## config.mk

```make
export PLATFORM = asap7
export DESIGN_NAME = sca_blk_sched
export DESIGN_NICKNAME = d
export VERILOG_FILES = /design/src/rtl/cfeb_sched_pkg.sv /design/src/rtl/blk_fifo.sv /design/src/rtl/sca_blk_sched.sv
export SDC_FILE = /design/constraint.sdc
export NUM_CORES = 1
export LEC_CHECK = 0
export ABC_AREA = 0
export BUFFER_PORTS_ARGS = -buffer_cell BUFx2_ASAP7_75t_R
export CAP_MARGIN = 20
export CELL_PAD_IN_SITES_DETAIL_PLACEMENT = 1
export CELL_PAD_IN_SITES_GLOBAL_PLACEMENT = 1
export CORE_AREA = 1 1 19.9 23.9
export CORNER = BC
export CTS_BUF_LIST = BUFx8_ASAP7_75t_R BUFx16f_ASAP7_75t_R
export DETAILED_ROUTE_END_ITERATION = 6
export DIE_AREA = 0 0 20.9 24.9
export MAX_ROUTING_LAYER = M5
export PLACE_DENSITY = 0.93
export SLEW_MARGIN = 20
export SYNTH_ARGS = -nofsm -noshare
export SYNTH_HDL_FRONTEND = slang
export SYNTH_SLANG_ARGS = --single-unit
```

## constraint.sdc

```tcl
# times in ps, capacitances in fF
create_clock -name CLK -period 1040 [get_ports CLK]
set_input_delay 52 -clock CLK [delete_from_list [all_inputs] [get_ports CLK]]
set_output_delay 52 -clock CLK [all_outputs]
set_load 2 [all_outputs]
```

## src/rtl/cfeb_sched_pkg.sv

```systemverilog
// Shared state encodings and default widths for the CFEB SCA block scheduler.
package cfeb_sched_pkg;

    localparam int NBLK_DEF   = 16;
    localparam int BLK_W_DEF  = 4;
    localparam int NSAMP_DEF  = 8;
    localparam int SAMP_W_DEF = 3;
    localparam int L1AN_W     = 6;

    typedef enum logic {
        W_IDLE = 1'b0,
        W_CAP  = 1'b1
    } wstate_t;

    typedef enum logic [1:0] {
        R_IDLE = 2'd0,
        R_REQ  = 2'd1,
        R_BUSY = 2'd2,
        R_FREE = 2'd3
    } rstate_t;

endpackage

```

## src/rtl/blk_fifo.sv

```systemverilog
// Show-ahead synchronous FIFO; a pop is judged on the occupancy before any
// same-cycle push, so an entry written this cycle is never consumed.
module blk_fifo #(
    parameter int WIDTH = 4,
    parameter int DEPTH = 16
) (
    input  logic             clk,
    input  logic             rst_n,
    input  logic             push_i,
    input  logic [WIDTH-1:0] din_i,
    input  logic             pop_i,
    output logic [WIDTH-1:0] dout_o,
    output logic             empty_o
);

    localparam int AW = (DEPTH > 1) ? $clog2(DEPTH) : 1;

    logic [WIDTH-1:0] mem_q [DEPTH];
    logic [AW-1:0]    rd_ptr_q;
    logic [AW-1:0]    wr_ptr_q;
    logic [AW:0]      cnt_q;
    logic             pop_ok;
    logic             push_ok;

    function automatic logic [AW-1:0] nextPtr(input logic [AW-1:0] p);
        return (p == AW'(DEPTH - 1)) ? '0 : p + AW'(1);
    endfunction

    assign pop_ok  = pop_i && (cnt_q != '0);
    assign push_ok = push_i && ((cnt_q != (AW+1)'(DEPTH)) || pop_ok);

    always_ff @(posedge clk or negedge rst_n) begin
        if (!rst_n) begin
            rd_ptr_q <= '0;
            wr_ptr_q <= '0;
            cnt_q    <= '0;
        end else begin
            if (pop_ok)  rd_ptr_q <= nextPtr(rd_ptr_q);
            if (push_ok) wr_ptr_q <= nextPtr(wr_ptr_q);
            case ({push_ok, pop_ok})
                2'b10:   cnt_q <= cnt_q + (AW+1)'(1);
                2'b01:   cnt_q <= cnt_q - (AW+1)'(1);
                default: cnt_q <= cnt_q;
            endcase
        end
    end

    always_ff @(posedge clk) begin
        if (push_ok) mem_q[wr_ptr_q] <= din_i;
    end

    assign dout_o  = mem_q[rd_ptr_q];
    assign empty_o = (cnt_q == '0);

endmodule

```

## src/rtl/sca_blk_sched.sv

```systemverilog
// SCA block scheduler: allocates capture blocks on LCT, resolves them on L1A
// and hands matched blocks to the readout sequencer.
module sca_blk_sched
    import cfeb_sched_pkg::*;
#(
    parameter int TMR    = 1,
    parameter int NBLK   = NBLK_DEF,
    parameter int BLK_W  = BLK_W_DEF,
    parameter int NSAMP  = NSAMP_DEF,
    parameter int SAMP_W = SAMP_W_DEF
) (
    input  logic                    CLK,
    input  logic                    RST_B,
    input  logic                    LCT,
    input  logic                    L1A_MATCH,
    input  logic                    L1A_NOMATCH,
    input  logic                    RD_ACK,
    input  logic                    RD_DONE,
    output logic                    WR_EN,
    output logic [BLK_W+SAMP_W-1:0] WADR,
    output logic                    RD_REQ,
    output logic [BLK_W-1:0]        RBLK,
    output logic [L1AN_W-1:0]       RD_L1AN,
    output logic [BLK_W:0]          FREE_CNT,
    output logic                    DATAAVAIL,
    output logic                    OVFL,
    output logic                    L1A_ERR,
    output logic [7:0]              LOST_CNT
);

    localparam int NCOPY = (TMR != 0) ? 3 : 1;
    localparam int RQ_W  = BLK_W + L1AN_W;

    logic [0:0]      wst_q  [NCOPY];
    logic [1:0]      rdst_q [NCOPY];
    logic [NBLK-1:0] mask_q [NCOPY];
    logic [0:0]      wst_v;
    logic [1:0]      rdst_v;
    logic [NBLK-1:0] mask;
    wstate_t         wst, wst_d;
    rstate_t         rdst, rdst_d;
    logic [NBLK-1:0] mask_d;

    logic [BLK_W-1:0]  blk_q, blk_d;
    logic [SAMP_W-1:0] samp_q, samp_d;
    logic              wr_en_q, wr_en_d;
    logic              ovfl_q;
    logic [7:0]        lost_q;
    logic              err_q;
    logic [L1AN_W-1:0] l1an_q;
    logic              rd_req_q, rd_req_d;
    logic [BLK_W-1:0]  rblk_q, rblk_d;
    logic [L1AN_W-1:0] rl1an_q, rl1an_d;
    logic [BLK_W:0]    free_cnt_q, free_cnt_d;

    logic [BLK_W-1:0] low_idx;
    logic             alloc, lost, cap_done;
    logic             pq_pop, pq_empty, rq_push, rq_pop, rq_empty, nm_free;
    logic [BLK_W-1:0] pq_head;
    logic [RQ_W-1:0]  rq_head;

    // Majority vote across the three copies masks a single upset register.
    generate
        if (NCOPY == 3) begin : g_tmr
            assign wst_v  = (wst_q[0] & wst_q[1]) | (wst_q[0] & wst_q[2]) | (wst_q[1] & wst_q[2]);
            assign rdst_v = (rdst_q[0] & rdst_q[1]) | (rdst_q[0] & rdst_q[2]) | (rdst_q[1] & rdst_q[2]);
            assign mask   = (mask_q[0] & mask_q[1]) | (mask_q[0] & mask_q[2]) | (mask_q[1] & mask_q[2]);
        end else begin : g_single
            assign wst_v  = wst_q[0];
            assign rdst_v = rdst_q[0];
            assign mask   = mask_q[0];
        end
    endgenerate

    assign wst  = wstate_t'(wst_v);
    assign rdst = rstate_t'(rdst_v);

    always_comb begin
        low_idx    = '0;
        free_cnt_d = '0;
        for (int i = NBLK - 1; i >= 0; i--) begin
            if (mask[i]) low_idx = BLK_W'(i);
        end
        for (int i = 0; i < NBLK; i++) begin
            free_cnt_d = free_cnt_d + (BLK_W+1)'(mask[i]);
        end
    end

    assign alloc    = LCT && (wst == W_IDLE) && (free_cnt_q != '0);
    assign lost     = LCT && !alloc;
    assign cap_done = (wst == W_CAP) && (samp_q == SAMP_W'(NSAMP - 1));

    // A simultaneous MATCH/NOMATCH resolves as MATCH; the error flag records it.
    assign pq_pop  = (L1A_MATCH || L1A_NOMATCH) && !pq_empty;
    assign rq_push = L1A_MATCH && !pq_empty;
    assign nm_free = L1A_NOMATCH && !L1A_MATCH && !pq_empty;

    blk_fifo #(.WIDTH(BLK_W), .DEPTH(NBLK)) u_pend (
        .clk    (CLK),
        .rst_n  (RST_B),
        .push_i (cap_done),
        .din_i  (blk_q),
        .pop_i  (pq_pop),
        .dout_o (pq_head),
        .empty_o(pq_empty)
    );

    blk_fifo #(.WIDTH(RQ_W), .DEPTH(NBLK)) u_ready (
        .clk    (CLK),
        .rst_n  (RST_B),
        .push_i (rq_push),
        .din_i  ({pq_head, l1an_q}),
        .pop_i  (rq_pop),
        .dout_o (rq_head),
        .empty_o(rq_empty)
    );

    always_comb begin
        wst_d   = wst;
        blk_d   = blk_q;
        samp_d  = samp_q;
        wr_en_d = wr_en_q;
        case (wst)
            W_IDLE: begin
                if (alloc) begin
                    blk_d   = low_idx;
                    samp_d  = '0;
                    wr_en_d = 1'b1;
                    wst_d   = W_CAP;
                end
            end
            W_CAP: begin
                if (cap_done) begin
                    samp_d  = '0;
                    wr_en_d = 1'b0;
                    wst_d   = W_IDLE;
                end else begin
                    samp_d = samp_q + SAMP_W'(1);
                end
            end
            default: wst_d = W_IDLE;
        endcase
    end

    always_comb begin
        rdst_d   = rdst;
        rq_pop   = 1'b0;
        rd_req_d = rd_req_q;
        rblk_d   = rblk_q;
        rl1an_d  = rl1an_q;
        case (rdst)
            R_IDLE: begin
                if (!rq_empty) begin
                    rq_pop   = 1'b1;
                    rblk_d   = rq_head[RQ_W-1:L1AN_W];
                    rl1an_d  = rq_head[L1AN_W-1:0];
                    rd_req_d = 1'b1;
                    rdst_d   = R_REQ;
                end
            end
            R_REQ: begin
                if (RD_ACK) begin
                    rd_req_d = 1'b0;
                    rdst_d   = R_BUSY;
                end
            end
            R_BUSY: begin
                if (RD_DONE) rdst_d = R_FREE;
            end
            default: rdst_d = R_IDLE;
        endcase
    end

    // The three mask updates always target distinct blocks, so all apply.
    always_comb begin
        mask_d = mask;
        if (alloc)          mask_d[low_idx] = 1'b0;
        if (nm_free)        mask_d[pq_head] = 1'b1;
        if (rdst == R_FREE) mask_d[rblk_q]  = 1'b1;
    end

    always_ff @(posedge CLK or negedge RST_B) begin
        if (!RST_B) begin
            for (int k = 0; k < NCOPY; k++) begin
                wst_q[k]  <= W_IDLE;
                rdst_q[k] <= R_IDLE;
                mask_q[k] <= '1;
            end
            blk_q      <= '0;
            samp_q     <= '0;
            wr_en_q    <= 1'b0;
            ovfl_q     <= 1'b0;
            lost_q     <= '0;
            err_q      <= 1'b0;
            l1an_q     <= '0;
            rd_req_q   <= 1'b0;
            rblk_q     <= '0;
            rl1an_q    <= '0;
            free_cnt_q <= (BLK_W+1)'(NBLK);
        end else begin
            for (int k = 0; k < NCOPY; k++) begin
                wst_q[k]  <= wst_d;
                rdst_q[k] <= rdst_d;
                mask_q[k] <= mask_d;
            end
            blk_q      <= blk_d;
            samp_q     <= samp_d;
            wr_en_q    <= wr_en_d;
            rd_req_q   <= rd_req_d;
            rblk_q     <= rblk_d;
            rl1an_q    <= rl1an_d;
            free_cnt_q <= free_cnt_d;
            if (lost) begin
                ovfl_q <= 1'b1;
                if (lost_q != 8'hFF) lost_q <= lost_q + 8'd1;
            end
            if (((L1A_MATCH || L1A_NOMATCH) && pq_empty) || (L1A_MATCH && L1A_NOMATCH)) begin
                err_q <= 1'b1;
            end
            if (rq_push) l1an_q <= l1an_q + L1AN_W'(1);
        end
    end

    assign WR_EN     = wr_en_q;
    assign WADR      = {blk_q, samp_q};
    assign RD_REQ    = rd_req_q;
    assign RBLK      = rblk_q;
    assign RD_L1AN   = rl1an_q;
    assign FREE_CNT  = free_cnt_q;
    assign DATAAVAIL = !rq_empty || (rdst != R_IDLE);
    assign OVFL      = ovfl_q;
    assign L1A_ERR   = err_q;
    assign LOST_CNT  = lost_q;

endmodule

```

==> metrics.txt, run 1 <==
status=finished clean; leading cell types in the layout, fill and taps excluded=NAND2x1_ASAP7_75t_R, DFFHQNx1_ASAP7_75t_R, INVx1_ASAP7_75t_R; WL/cell=2.49 um; first-pass GRT wire length=7680 um; source-to-sink clock delay at the later pin of the worst-skew pair=68 ps; Avg Cell Area, Syn=0.133 um2; core utilization of the finished layout=0.564; worst setup path class=flip-flop to flip-flop; post-synthesis xor/xnor area fraction=0.0228; number of I/O port buffers=41; die extent in x=20.9 um; first-pass detailed-route iteration total=5; detailed placement HPWL=3380 um; final number of hold-violating endpoints=0; most frequent standard cell in the layout excluding fill and tap cells=NAND2x1_ASAP7_75t_R; headroom to the max-slew limit=0.372; Peak supply drop=0.00374 V; critical path data arrival time=475 ps; clock buffer count from CTS=17; global route overflow=0; gate count of the mapped netlist=1747; HP Class=primary input to asynchronous set/reset pin; part of the Yosys area used for sequential elements=0.420; post-synth cell types=47; number of DRC violations after detailed routing=0; minimum clock period after layout=424 ps; slowest cell on the critical path=FAx1_ASAP7_75t_R; Core Rows=84; max-capacitance violation count=0; delay of the slowest cell on the worst path=61 ps; iteration-0 DRC count of the detailed router=421; Max Buffers Root-to-Sink=3; non-filler instance count after layout=1968; number of top-level design ports=42; routed wire length=4910 um; final weighted congestion of routability-driven global placement=0.659; simple logic cell fraction of the synthesized area=0.226; final-report setup violation count=0; Fin Clk Skew=8.92 ps; final antenna-violating net count=0; total core area=427 um2; area fraction of the dominant cell type after synthesis=0.281; compound-cell area share of the yosys netlist=0.235; max-slew violation count=0; Filler Cells Inserted=2906; leading register cell type out of synthesis=DFFHQNx1_ASAP7_75t_R; cells traversed along the worst timing path=INVx1, FAx1, FAx1, INVx1, FAx1, INVx1, FAx1, AND2x2, FAx1, INVx1, AND3x1, INVx1, OA211x2; via count of the first global-routing pass=15.1k; Die Area=520 um2; unrepaired setup endpoints after global routing=no; cell type with the highest aggregate area in the netlist=DFFHQNx1_ASAP7_75t_R; number of levels in the clock H-tree=1; post-route setup TNS=0 ps; growth of design area from synthesis to finish=3.93%; Worst Setup Start Kind=flip-flop; number of clock sinks=309; die height=24.9 um; fraction of layout cells with a size suffix above 1=0.282; main combinational cell family by area after synthesis=compound AO/OA/AOI/OAI gates; power density relative to cell area=10900 nW/um2; Syn. warnings=1; proportion of synthesized flip-flops having asynchronous set or reset=0.275; Overall Global Routing Usage=0.147; adder and majority cell fraction of the synthesized area=0.0137; endpoint type of the worst setup path=flip-flop; CTS Root Cell=BUFx8_ASAP7_75t_R; crit path max fanout=6; Initial Utilization=0.543; Fmax=2360 MHz; post-layout net count=1810; clock tree from TritonCTS=done; via count=15.5k; number of antenna diodes=0; period utilisation layout=0.408; Worst Tran Pin Value=201 ps; pin count of the biggest net entering global routing=114; Clk pin slew, worst setup/hold paths=14 ps; leakage power summed over all cells=145 nW; top cells by area in the synthesized netlist=DFFHQNx1_ASAP7_75t_R, DFFASRHQNx1_ASAP7_75t_R, NAND2x1_ASAP7_75t_R, OA21x2_ASAP7_75t_R, OA211x2_ASAP7_75t_R; number of storage elements in the synthesis netlist=309; number of cells in the design after placement=1935; vias per cell=7.86; post-synthesis instance area=232 um2; CP Data Required Time=1091 ps
critical path, delay by kind of cell, from the launching register on:
family	cells	cell delay [ps]
fa+ha+maj	5	224
simple gates	2	42
buf+inv	5	68
flops	1	56
compound gates	1	19
through the flow:
step	setup slack, ps	hold WS [ps]	total power, W	instance area [um2]
finish	616	11.1	0.00263	241
global route	595	8.45	0.00271	241
CTS	614	9.88	0.00263	241
detailed placement	617	36.6	0.00232	234
global placement	632	36.2	0.00229	234
floorplan	651	26.2	0.00220	236
cell type report:
| type | count | area [um2] | share of cell area |
|---|---|---|---|
| multi-input combinational | 1119 | 115 | 0.479 |
| sequential | 309 | 97.5 | 0.404 |
| inverter | 208 | 9.16 | 0.0380 |
| clock buffer | 19 | 5.37 | 0.0222 |
| tap | 168 | 4.90 | 0.0203 |
| timing repair buffer | 50 | 4.07 | 0.0169 |
| tie | 85 | 3.72 | 0.0154 |
| clock inverter | 10 | 0.991 | 0.00411 |
flip-flops by register name, summed over array words and instances, names as in the netlist, 2 cells and up:
name and count:
FREE_CNT 5, LOST_CNT 8, RBLK 4, RD_L1AN 6
blk_q 4, l1an_q 6, mask_q 16, rdst_q 2
samp_q 3, u_pend.cnt_q 5, u_pend.mem_q 64, u_pend.rd_ptr_q 4
u_pend.wr_ptr_q 4, u_ready.cnt_q 5, u_ready.mem_q 160, u_ready.rd_ptr_q 4
u_ready.wr_ptr_q 4
cell families (layout without fill, tap and decap cells):
family | after synthesis | after routing
and+or+nand+nor | 583 | 583
xor gates and xnor gates | 33 | 33
DFF | 309 | 309
adders and majority gates | 17 | 17
buffers and inverters | 318 | 287
other | 1 | 85
AOI/OAI and AO/OA | 486 | 486
Yosys cell counts (8+ instances only):
cell type / n
DFFHQNx1_ASAP7_75t_R: 224
AO21x1_ASAP7_75t_R: 56
OA21x2_ASAP7_75t_R: 176
AND4x1_ASAP7_75t_R: 15
AND2x4_ASAP7_75t_R: 8
INVx1_ASAP7_75t_R: 207
OR3x1_ASAP7_75t_R: 83
BUFx2_ASAP7_75t_R: 79
OR2x2_ASAP7_75t_R: 13
AO221x1_ASAP7_75t_R: 10
OA211x2_ASAP7_75t_R: 104
NAND2x1_ASAP7_75t_R: 267
DFFASRHQNx1_ASAP7_75t_R: 85
AOI21x1_ASAP7_75t_R: 89
FAx1_ASAP7_75t_R: 13
BUFx3_ASAP7_75t_R: 13
AND3x1_ASAP7_75t_R: 88
XNOR2x2_ASAP7_75t_R: 27
AOI211x1_ASAP7_75t_R: 8
OAI21x1_ASAP7_75t_R: 13
AO32x1_ASAP7_75t_R: 9
NOR2x1_ASAP7_75t_R: 21
AND2x2_ASAP7_75t_R: 72
BUFx6f_ASAP7_75t_R: 10
where the power goes:
group | total, W | internal (W) | switching (W) | leakage, nW
clock network | 0.000313 | 0.000151 | 0.000163 | 5.92
registers | 0.000989 | 0.000794 | 0.000195 | 42.3
logic | 0.00133 | 0.000647 | 0.000685 | 96.4
per-layer routing:
metal / wire (um) / global-route usage / vias up
M1: - / - / 5812
M2: 1680 / 0.238 / 8826
M3: 2790 / 0.272 / 755
M4: 365 / 0.0123 / 74
M5: 77 / 0.0165 / 0
M6: 0 / - / 0
M7: 0 / - / -
worst paths after layout:
check | from | to | slack, ps | depth (start not counted)
max | mask_q[3]$_DFF_PN1_ | FREE_CNT[3]$_DFF_PN0_ | 616 | 13
min | RST_B | LOST_CNT[4]$_DFFE_PN0P_ | 11 | 2
max reg2reg | mask_q[3]$_DFF_PN1_ | FREE_CNT[3]$_DFF_PN0_ | 616 | 13
min reg2reg | u_ready.mem_q[14][3]$_DFFE_PP_ | u_ready.mem_q[14][3]$_DFFE_PP_ | 37 | 1
max in group asynchronous | RST_B | mask_q[8]$_DFF_PN1_ | 891 | 3
min in group CLK | RD_ACK | rdst_q[1]$_DFF_PN0_ | 14 | 3
repair_timing:
item | CTS | global route
gates resized for setup | 0 | 0
hold buffers | 2 | 0
setup buffers | 0 | 0
endpoints found under the hold margin | 7 | 0
Note: power is estimated with default switching activity, not from simulation.
==> run 2, diff against run 1 <==
--- a/config.mk
+++ b/config.mk
@@ -5,18 +5,18 @@
 export SDC_FILE = /design/constraint.sdc
 export NUM_CORES = 1
 export LEC_CHECK = 0
-export ABC_AREA = 0
+export ABC_AREA = 1
 export BUFFER_PORTS_ARGS = -buffer_cell BUFx2_ASAP7_75t_R
 export CAP_MARGIN = 20
 export CELL_PAD_IN_SITES_DETAIL_PLACEMENT = 1
 export CELL_PAD_IN_SITES_GLOBAL_PLACEMENT = 1
-export CORE_AREA = 1 1 19.9 23.9
+export CORE_AREA = 1 1 20.4 24.5
 export CORNER = BC
 export CTS_BUF_LIST = BUFx8_ASAP7_75t_R BUFx16f_ASAP7_75t_R
 export DETAILED_ROUTE_END_ITERATION = 6
-export DIE_AREA = 0 0 20.9 24.9
+export DIE_AREA = 0 0 21.4 25.5
 export MAX_ROUTING_LAYER = M5
-export PLACE_DENSITY = 0.93
+export PLACE_DENSITY = 0.87
 export SLEW_MARGIN = 20
 export SYNTH_ARGS = -nofsm -noshare
 export SYNTH_HDL_FRONTEND = slang
==> constraint.sdc (replaced) <==
# times in ps, capacitances in fF
create_clock -name CLK -period 400 [get_ports CLK]
set_input_delay 20 -clock CLK [delete_from_list [all_inputs] [get_ports CLK]]
set_output_delay 20 -clock CLK [all_outputs]
set_load 2 [all_outputs]
==> metrics.txt, run 2 <==
detailed placement HPWL=3260 um (was 3380 um); CP delay by family, top=adder cells (unchanged); CP Data Required Time=452 ps (was 1091 ps); max-capacitance violation count=0 (unchanged); max FFs per register=160 (unchanged); worst setup path class=flip-flop to flip-flop (unchanged); depth of the most critical reg-to-reg path=12 (was 13); status=finished clean (unchanged); most common cell in the synthesized netlist=NAND2x1_ASAP7_75t_R (unchanged); number of DRC violations after detailed routing=0 (unchanged); most numerous cell on the critical path=FAx1_ASAP7_75t_R; CTS Root Cell=BUFx8_ASAP7_75t_R (unchanged); Avg Cell Area, Syn=0.135 um2 (was 0.133 um2); top register by number of flip-flops=u_ready.mem_q (unchanged); post-synth cell types=41 (was 47); max-slew violation count=0 (unchanged); final antenna-violating net count=0 (unchanged); number of antenna diodes=0 (unchanged); M2 Routed Length=1610 um (was 1680 um); fraction of layout cells with a size suffix above 1=0.167 (was 0.282); WL/cell=2.32 um (was 2.49 um); leakage power summed over all cells=135 nW (was 145 nW); global route overflow=0 (unchanged); cells traversed along the worst timing path=INVx1, FAx1, FAx1, INVx1, FAx1, INVx1, FAx1, AND2x2, FAx1, INVx1, AND3x1, AOI21x1 (was INVx1, FAx1, FAx1, INVx1, FAx1, INVx1, FAx1, AND2x2, FAx1, INVx1, AND3x1, INVx1, OA211x2); leading cell types in the layout, fill and taps excluded=NAND2x1_ASAP7_75t_R, DFFHQNx1_ASAP7_75t_R, OAI21x1_ASAP7_75t_R (was NAND2x1_ASAP7_75t_R, DFFHQNx1_ASAP7_75t_R, INVx1_ASAP7_75t_R); first-pass GRT wire length=7260 um (was 7680 um); number of I/O port buffers=41 (unchanged); Die Area=546 um2 (was 520 um2); Fin Clk Skew=7.00 ps (was 8.92 ps); minimum clock period after layout=382 ps (was 424 ps); vias per cell=7.29 (was 7.86); iteration-0 DRC count of the detailed router=251 (was 421); via count=14.3k (was 15.5k); number of levels in the clock H-tree=1 (unchanged); Peak supply drop=0.00799 V (was 0.00374 V); endpoint of the worst hold-timing path=rdst_q[0]$_DFF_PN0_; number of clock sinks=309 (unchanged); Overall Global Routing Usage=0.133 (was 0.147); Worst Tran Pin Value=164 ps (was 201 ps); top cells by area in the synthesized netlist=DFFHQNx1_ASAP7_75t_R, DFFASRHQNx1_ASAP7_75t_R, OAI21x1_ASAP7_75t_R, NAND2x1_ASAP7_75t_R, AO21x1_ASAP7_75t_R (was DFFHQNx1_ASAP7_75t_R, DFFASRHQNx1_ASAP7_75t_R, NAND2x1_ASAP7_75t_R, OA21x2_ASAP7_75t_R, OA211x2_ASAP7_75t_R); part of the Yosys area used for sequential elements=0.429 (was 0.420); routed wire length=4560 um (was 4910 um); compound-cell area share of the yosys netlist=0.272 (was 0.235); final weighted congestion of routability-driven global placement=0.591 (was 0.659); area fraction of the dominant cell type after synthesis=0.287 (was 0.281); headroom to the max-slew limit=0.487 (was 0.372); crit path max fanout=4 (was 6); number of cells on the worst hold path=5; via count of the first global-routing pass=14.0k (was 15.1k); die extent in x=21.4 um (was 20.9 um); final number of hold-violating endpoints=0 (unchanged); startpoint of the worst-slack reg-to-reg timing path=mask_q[0]$_DFF_PN1_ (was mask_q[3]$_DFF_PN1_); die height=25.5 um (was 24.9 um); adder and majority cell fraction of the synthesized area=0.0117 (was 0.0137); Initial Utilization=0.507 (was 0.543); Detail Route M3 WL=2620 um (was 2790 um); Worst Setup Start Kind=flip-flop (unchanged); total core area=449 um2 (was 427 um2); Max Buffers Root-to-Sink=3 (unchanged); worst reg-to-reg setup slack=18 ps (was 616 ps); clock buffer count from CTS=17 (unchanged); proportion of synthesized flip-flops having asynchronous set or reset=0.275 (unchanged); Worst Hold Launch=RD_ACK; critical path data arrival time=434 ps (was 475 ps); Core Rows=86 (was 84); first-pass detailed-route iteration total=4 (was 5); endpoint type of the worst setup path=flip-flop (unchanged); number of buffer and inverter instances along the worst setup path=4 (was 5); worst slack at placement=7.54 ps (was 617 ps); number of top-level design ports=42 (unchanged); gate count of the mapped netlist=1687 (was 1747); Syn. warnings=1 (unchanged); Total Power Consumption=0.00698 W (was 0.00263 W); commonest cells in the synthesized netlist=NAND2x1_ASAP7_75t_R, DFFHQNx1_ASAP7_75t_R, OAI21x1_ASAP7_75t_R (was NAND2x1_ASAP7_75t_R, DFFHQNx1_ASAP7_75t_R, INVx1_ASAP7_75t_R); clock tree from TritonCTS=done (unchanged); Clk pin slew, worst setup/hold paths=15 ps (was 14 ps); final-report setup violation count=0 (unchanged); number of storage elements in the synthesis netlist=309 (unchanged); post-synthesis xor/xnor area fraction=0.0233 (was 0.0228); pin count of the biggest net entering global routing=46 (was 114); period utilisation layout=0.955 (was 0.408); Setup WS post-layout=18.0 ps (was 616 ps); worst r2r dst=FREE_CNT[3]$_DFF_PN0_ (unchanged); leading register cell type out of synthesis=DFFHQNx1_ASAP7_75t_R (unchanged); delay of the slowest cell on the worst path=51 ps (was 61 ps); slowest cell on the critical path=DFFASRHQNx1_ASAP7_75t_R (was FAx1_ASAP7_75t_R); main combinational cell family by area after synthesis=compound AO/OA/AOI/OAI gates (unchanged); source-to-sink clock delay at the later pin of the worst-skew pair=66 ps (was 68 ps); simple logic cell fraction of the synthesized area=0.193 (was 0.226); Fmax=2620 MHz (was 2360 MHz); HP Class=primary input to flip-flop (was primary input to asynchronous set/reset pin); post-layout net count=1806 (was 1810); cell type with the highest aggregate area in the netlist=DFFHQNx1_ASAP7_75t_R (unchanged); post-synthesis instance area=228 um2 (was 232 um2); top flop regs=u_ready.mem_q: 160 flops, u_pend.mem_q: 64 flops, mask_q: 16 flops (unchanged); Worst Hold Slack=1.80 ps (was 11.1 ps); most frequent standard cell in the layout excluding fill and tap cells=NAND2x1_ASAP7_75t_R (unchanged); sum of M4 wire segment lengths after detailed routing=255 um (was 365 um); growth of design area from synthesis to finish=6.16% (was 3.93%); power density relative to cell area=28900 nW/um2 (was 10900 nW/um2)
[run 2: cell types whose count changed in the layout (fill, tap and decap cells not counted), sizes merged, moves of 53 or more]
cell   change
AO21     +111
OA21      -87
OA211    -104
OAI21    +199
NOR2      +95
AND3      -53
OR3       -82
[run 2: worst max-delay path by stage]
stage,start,end,cells past startpoint
2_1_floorplan,mask_q[1]$_DFF_PN1_,FREE_CNT[3]$_DFF_PN0_,12
4_1_cts,mask_q[1]$_DFF_PN1_,FREE_CNT[3]$_DFF_PN0_,12
3_3_place_gp,mask_q[1]$_DFF_PN1_,FREE_CNT[3]$_DFF_PN0_,12
3_5_place_dp,mask_q[1]$_DFF_PN1_,FREE_CNT[3]$_DFF_PN0_,12
5_1_grt,mask_q[0]$_DFF_PN1_,FREE_CNT[3]$_DFF_PN0_,12
6_report,mask_q[0]$_DFF_PN1_,FREE_CNT[3]$_DFF_PN0_,12
[run 2: cells by family after synthesis]
logic type,count (synthesis)
DFF,309
and+or+nand+nor,479
AOI/OAI and AO/OA,568
other,1
adders and majority gates,13
xor gates and xnor gates,33
buffers and inverters,284
[run 2: what timing repair did]
| action | CTS | global route |
|---|---|---|
| hold buffers | 16 | 0 |
| endpoints found under the setup margin | 0 | 3 |
| setup buffers | 0 | 4 |
| gates resized for setup | 0 | 0 |
| hold endpoints to repair | 31 | 0 |
[run 2: through the flow]
stage                      util  instances  TNS (ps)  cell area, um2
after floorplan               -       1771         0             231
after global placement    0.521       1919         0             234
after detailed placement  0.521       1919         0             234
after CTS                 0.537       1964         0             241
after global routing      0.538       1968     -2.72             242
final                     0.538       1968         0             242
[run 2: layout make-up]
| class | count | area (um2) |
|---|---|---|
| flip-flops and latches | 309 | 97.5 |
| clock buffers | 18 | 5.19 |
| well taps | 172 | 5.02 |
| repair buffers | 88 | 7.04 |
| inverters | 192 | 8.47 |
| tie cells | 85 | 3.72 |
| multi-input cells | 1093 | 114 |
| fillers | 2990 | 207 |
| clock inverters | 11 | 0.962 |
[run 2: power by group]
group	switching, W	total, W	internal [W]
registers	0.000522	0.00263	0.00211
clock network	0.000412	0.000790	0.000378
logic	0.00201	0.00356	0.00155
[run 2: metal layers]
metal  vias to the layer above  share of wire  GRT usage
M2                        8204           0.35      0.215
M5                           0          0.016     0.0139
M1                        5581              -          -
M3                         493           0.57      0.248
M7                           -              0          -
M6                           0              0          -
M4                          59          0.056     0.0113
[run 2: worst reg2reg max path, delay by kind of cell, from the launching register on]
kind / cells / stage delay, ps
AO/OA/AOI/OAI: 1 / 10
adder cells (fa/ha/maj): 5 / 192
buffers and inverters: 4 / 71
flip-flops: 1 / 51
AND/OR/NAND/NOR: 2 / 44
==> run 3, diff against run 2 <==
--- a/config.mk
+++ b/config.mk
@@ -5,18 +5,18 @@
 export SDC_FILE = /design/constraint.sdc
 export NUM_CORES = 1
 export LEC_CHECK = 0
-export ABC_AREA = 1
+export ABC_AREA = 0
 export BUFFER_PORTS_ARGS = -buffer_cell BUFx2_ASAP7_75t_R
 export CAP_MARGIN = 20
 export CELL_PAD_IN_SITES_DETAIL_PLACEMENT = 1
 export CELL_PAD_IN_SITES_GLOBAL_PLACEMENT = 1
-export CORE_AREA = 1 1 20.4 24.5
+export CORE_AREA = 1 1 20.8 25
 export CORNER = BC
 export CTS_BUF_LIST = BUFx8_ASAP7_75t_R BUFx16f_ASAP7_75t_R
 export DETAILED_ROUTE_END_ITERATION = 6
-export DIE_AREA = 0 0 21.4 25.5
+export DIE_AREA = 0 0 21.8 26
 export MAX_ROUTING_LAYER = M5
-export PLACE_DENSITY = 0.87
+export PLACE_DENSITY = 0.86
 export SLEW_MARGIN = 20
 export SYNTH_ARGS = -nofsm -noshare
 export SYNTH_HDL_FRONTEND = slang
==> metrics.txt, run 3 (synthesis results as in run 1) <==
Die Area=567 um2 (was 546 um2); Setup crit start=mask_q[0]$_DFF_PN1_ (unchanged); Max Buffers Root-to-Sink=3 (unchanged); number of levels in the clock H-tree=1 (unchanged); most frequent standard cell in the layout excluding fill and tap cells=NAND2x1_ASAP7_75t_R (unchanged); final weighted congestion of routability-driven global placement=0.659 (was 0.591); post-layout net count=1846 (was 1806); Worst Tran Pin Value=200 ps (was 164 ps); Overall Global Routing Usage=0.136 (was 0.133); headroom to the max-slew limit=0.376 (was 0.487); most numerous cell on the critical path=FAx1_ASAP7_75t_R (unchanged); core utilization of the finished layout=0.520 (was 0.538); number of I/O port buffers=41 (unchanged); non-filler instance count after layout=2011 (was 1968); Peak supply drop=0.00736 V (was 0.00799 V); minimum clock period after layout=388 ps (was 382 ps); Worst Setup Start Kind=flip-flop (unchanged); via count of the first global-routing pass=14.8k (was 14.0k); max-capacitance violation count=0 (unchanged); first-pass detailed-route iteration total=4 (unchanged); critical path data arrival time=449 ps (was 434 ps); die height=26 um (was 25.5 um); growth of design area from synthesis to finish=5.16% (was 6.16%); fraction of layout cells with a size suffix above 1=0.296 (was 0.167); post-route setup TNS=0 ps (unchanged); via count=15.5k (was 14.3k); number of clock sinks=309 (unchanged); number of top-level design ports=42 (unchanged); capture point of the critical path=FREE_CNT[3]$_DFF_PN0_ (unchanged); Initial Utilization=0.494 (was 0.507); Worst path depth=13 (was 12); unrepaired setup endpoints after global routing=yes; leading cell types in the layout, fill and taps excluded=NAND2x1_ASAP7_75t_R, DFFHQNx1_ASAP7_75t_R, INVx1_ASAP7_75t_R (was NAND2x1_ASAP7_75t_R, DFFHQNx1_ASAP7_75t_R, OAI21x1_ASAP7_75t_R); final antenna-violating net count=0 (unchanged); worst setup path class=flip-flop to flip-flop (unchanged); max FFs per register=160 (unchanged); top register by number of flip-flops=u_ready.mem_q (unchanged); vias per cell=7.70 (was 7.29); Fmax=2580 MHz (was 2620 MHz); final number of hold-violating endpoints=0 (unchanged); leakage power summed over all cells=147 nW (was 135 nW); clock tree from TritonCTS=done (unchanged); endpoint type of the worst setup path=flip-flop (unchanged); delay of the slowest cell on the worst path=57 ps (was 51 ps); startpoint of the worst-slack reg-to-reg timing path=mask_q[0]$_DFF_PN1_ (unchanged); pin count of the biggest net entering global routing=46 (unchanged); Setup WS post-layout=12.2 ps (was 18.0 ps); HP Class=primary input to flip-flop (unchanged); first-pass GRT wire length=7730 um (was 7260 um); number of DRC violations after detailed routing=0 (unchanged); Core Rows=88 (was 86); top flop regs=u_ready.mem_q: 160 flops, u_pend.mem_q: 64 flops, mask_q: 16 flops (unchanged); CTS Root Cell=BUFx8_ASAP7_75t_R (unchanged); total core area=470 um2 (was 449 um2); CP delay by family, top=adder cells (unchanged); crit path max fanout=4 (unchanged); source-to-sink clock delay at the later pin of the worst-skew pair=67 ps (was 66 ps); Fin Clk Skew=7.17 ps (was 7.00 ps); final-report setup violation count=0 (unchanged); Multi-input gate area=115 um2 (was 114 um2); iteration-0 DRC count of the detailed router=343 (was 251); max-slew violation count=0 (unchanged); worst reg-to-reg setup slack=12 ps (was 18 ps); number of cells in the design after placement=1965 (was 1919); WL/cell=2.47 um (was 2.32 um); routed wire length=4960 um (was 4560 um); power density relative to cell area=28400 nW/um2 (was 28900 nW/um2); period utilisation layout=0.970 (was 0.955); worst slack at placement=-0.878 ps (was 7.54 ps); global route overflow=0 (unchanged); die extent in x=21.8 um (was 21.4 um); depth of the most critical reg-to-reg path=13 (was 12); clock buffer count from CTS=17 (unchanged); worst r2r dst=FREE_CNT[3]$_DFF_PN0_ (unchanged); CP Data Required Time=461 ps (was 452 ps); slowest cell on the critical path=FAx1_ASAP7_75t_R (was DFFASRHQNx1_ASAP7_75t_R); status=finished clean (unchanged); number of buffer and inverter instances along the worst setup path=5 (was 4); number of antenna diodes=0 (unchanged); Clk pin slew, worst setup/hold paths=15 ps (about the same); sequential cell area in the final layout=97.5 um2 (unchanged); cells traversed along the worst timing path=INVx2, FAx1, FAx1, INVx1, FAx1, INVx1, FAx1, AND2x2, FAx1, INVx1, AND3x1, INVx1, OA211x2 (was INVx1, FAx1, FAx1, INVx1, FAx1, INVx1, FAx1, AND2x2, FAx1, INVx1, AND3x1, AOI21x1); detailed placement HPWL=3440 um (was 3260 um); Filler Cells Inserted=3110 (was 2990)
run 3: stage by stage:
step | power (W) | cell area (um2) | hold WS (ps)
after floorplan | 0.00571 | 236 | -5.79
after global placement | 0.00602 | 237 | 36.2
after detailed placement | 0.00609 | 237 | 36.6
after CTS | 0.00691 | 244 | 0.0124
after global routing | 0.00715 | 244 | 0.790
final | 0.00694 | 244 | 2.83
run 3: layer usage:
metal | up-vias | global-route usage | wire length [um]
M7 | - | - | 0
M6 | 0 | - | 0
M5 | 0 | 0.0173 | 96
M4 | 79 | 0.0124 | 311
M3 | 664 | 0.249 | 2800
M2 | 8862 | 0.219 | 1750
M1 | 5882 | - | -
run 3: worst min-delay path, cell delays in order:
cell and delay (ps):
BUFx2_ASAP7_75t_R 10, BUFx2_ASAP7_75t_R 13, NAND2x1_ASAP7_75t_R 8, NOR2x1_ASAP7_75t_R 20, OAI21x1_ASAP7_75t_R 10
run 3: worst min-delay path by stage:
stage,from,end,slack [ps],cells past startpoint
after CTS,RD_ACK,RD_REQ$_DFFE_PN0P_,0.01,5
after detailed placement,u_ready.mem_q[14][6]$_DFFE_PP_,u_ready.mem_q[14][6]$_DFFE_PP_,37,1
final,LCT,blk_q[3]$_DFFE_PN0P_,3,5
after floorplan,RST_B,FREE_CNT[4]$_DFF_PN1_,-6,0
after global placement,u_ready.mem_q[14][0]$_DFFE_PP_,u_ready.mem_q[14][0]$_DFFE_PP_,36,1
after global routing,LCT,blk_q[3]$_DFFE_PN0P_,0.8,5
run 3: timing repair:
| item | in CTS | in global routing |
|---|---|---|
| setup buffers | 1 | 4 |
| pin swaps | 3 | 7 |
| hold buffers | 13 | 0 |
| endpoints found under the setup margin | 2 | 2 |
| resized for setup | 0 | 2 |
| hold endpoints to repair | 36 | 0 |
run 3: power breakdown:
group          total (W)  internal, W  leakage (nW)  switching, W
Combinational    0.00360      0.00175          98.9       0.00184
Clock           0.000801     0.000395          5.77      0.000406
Sequential       0.00254      0.00206          42.3      0.000478
Total            0.00694      0.00421           147       0.00273
run 3: cell type report:
type                            instances  share of cell area
Inverter                              208              0.0376
Multi-Input combinational cell       1119               0.473
Timing Repair Buffer                   86              0.0286
Tie cell                               85              0.0152
Clock buffer                           20              0.0227
Tap cell                              176              0.0210
Sequential cell                       309               0.400
Clock inverter                          8             0.00203
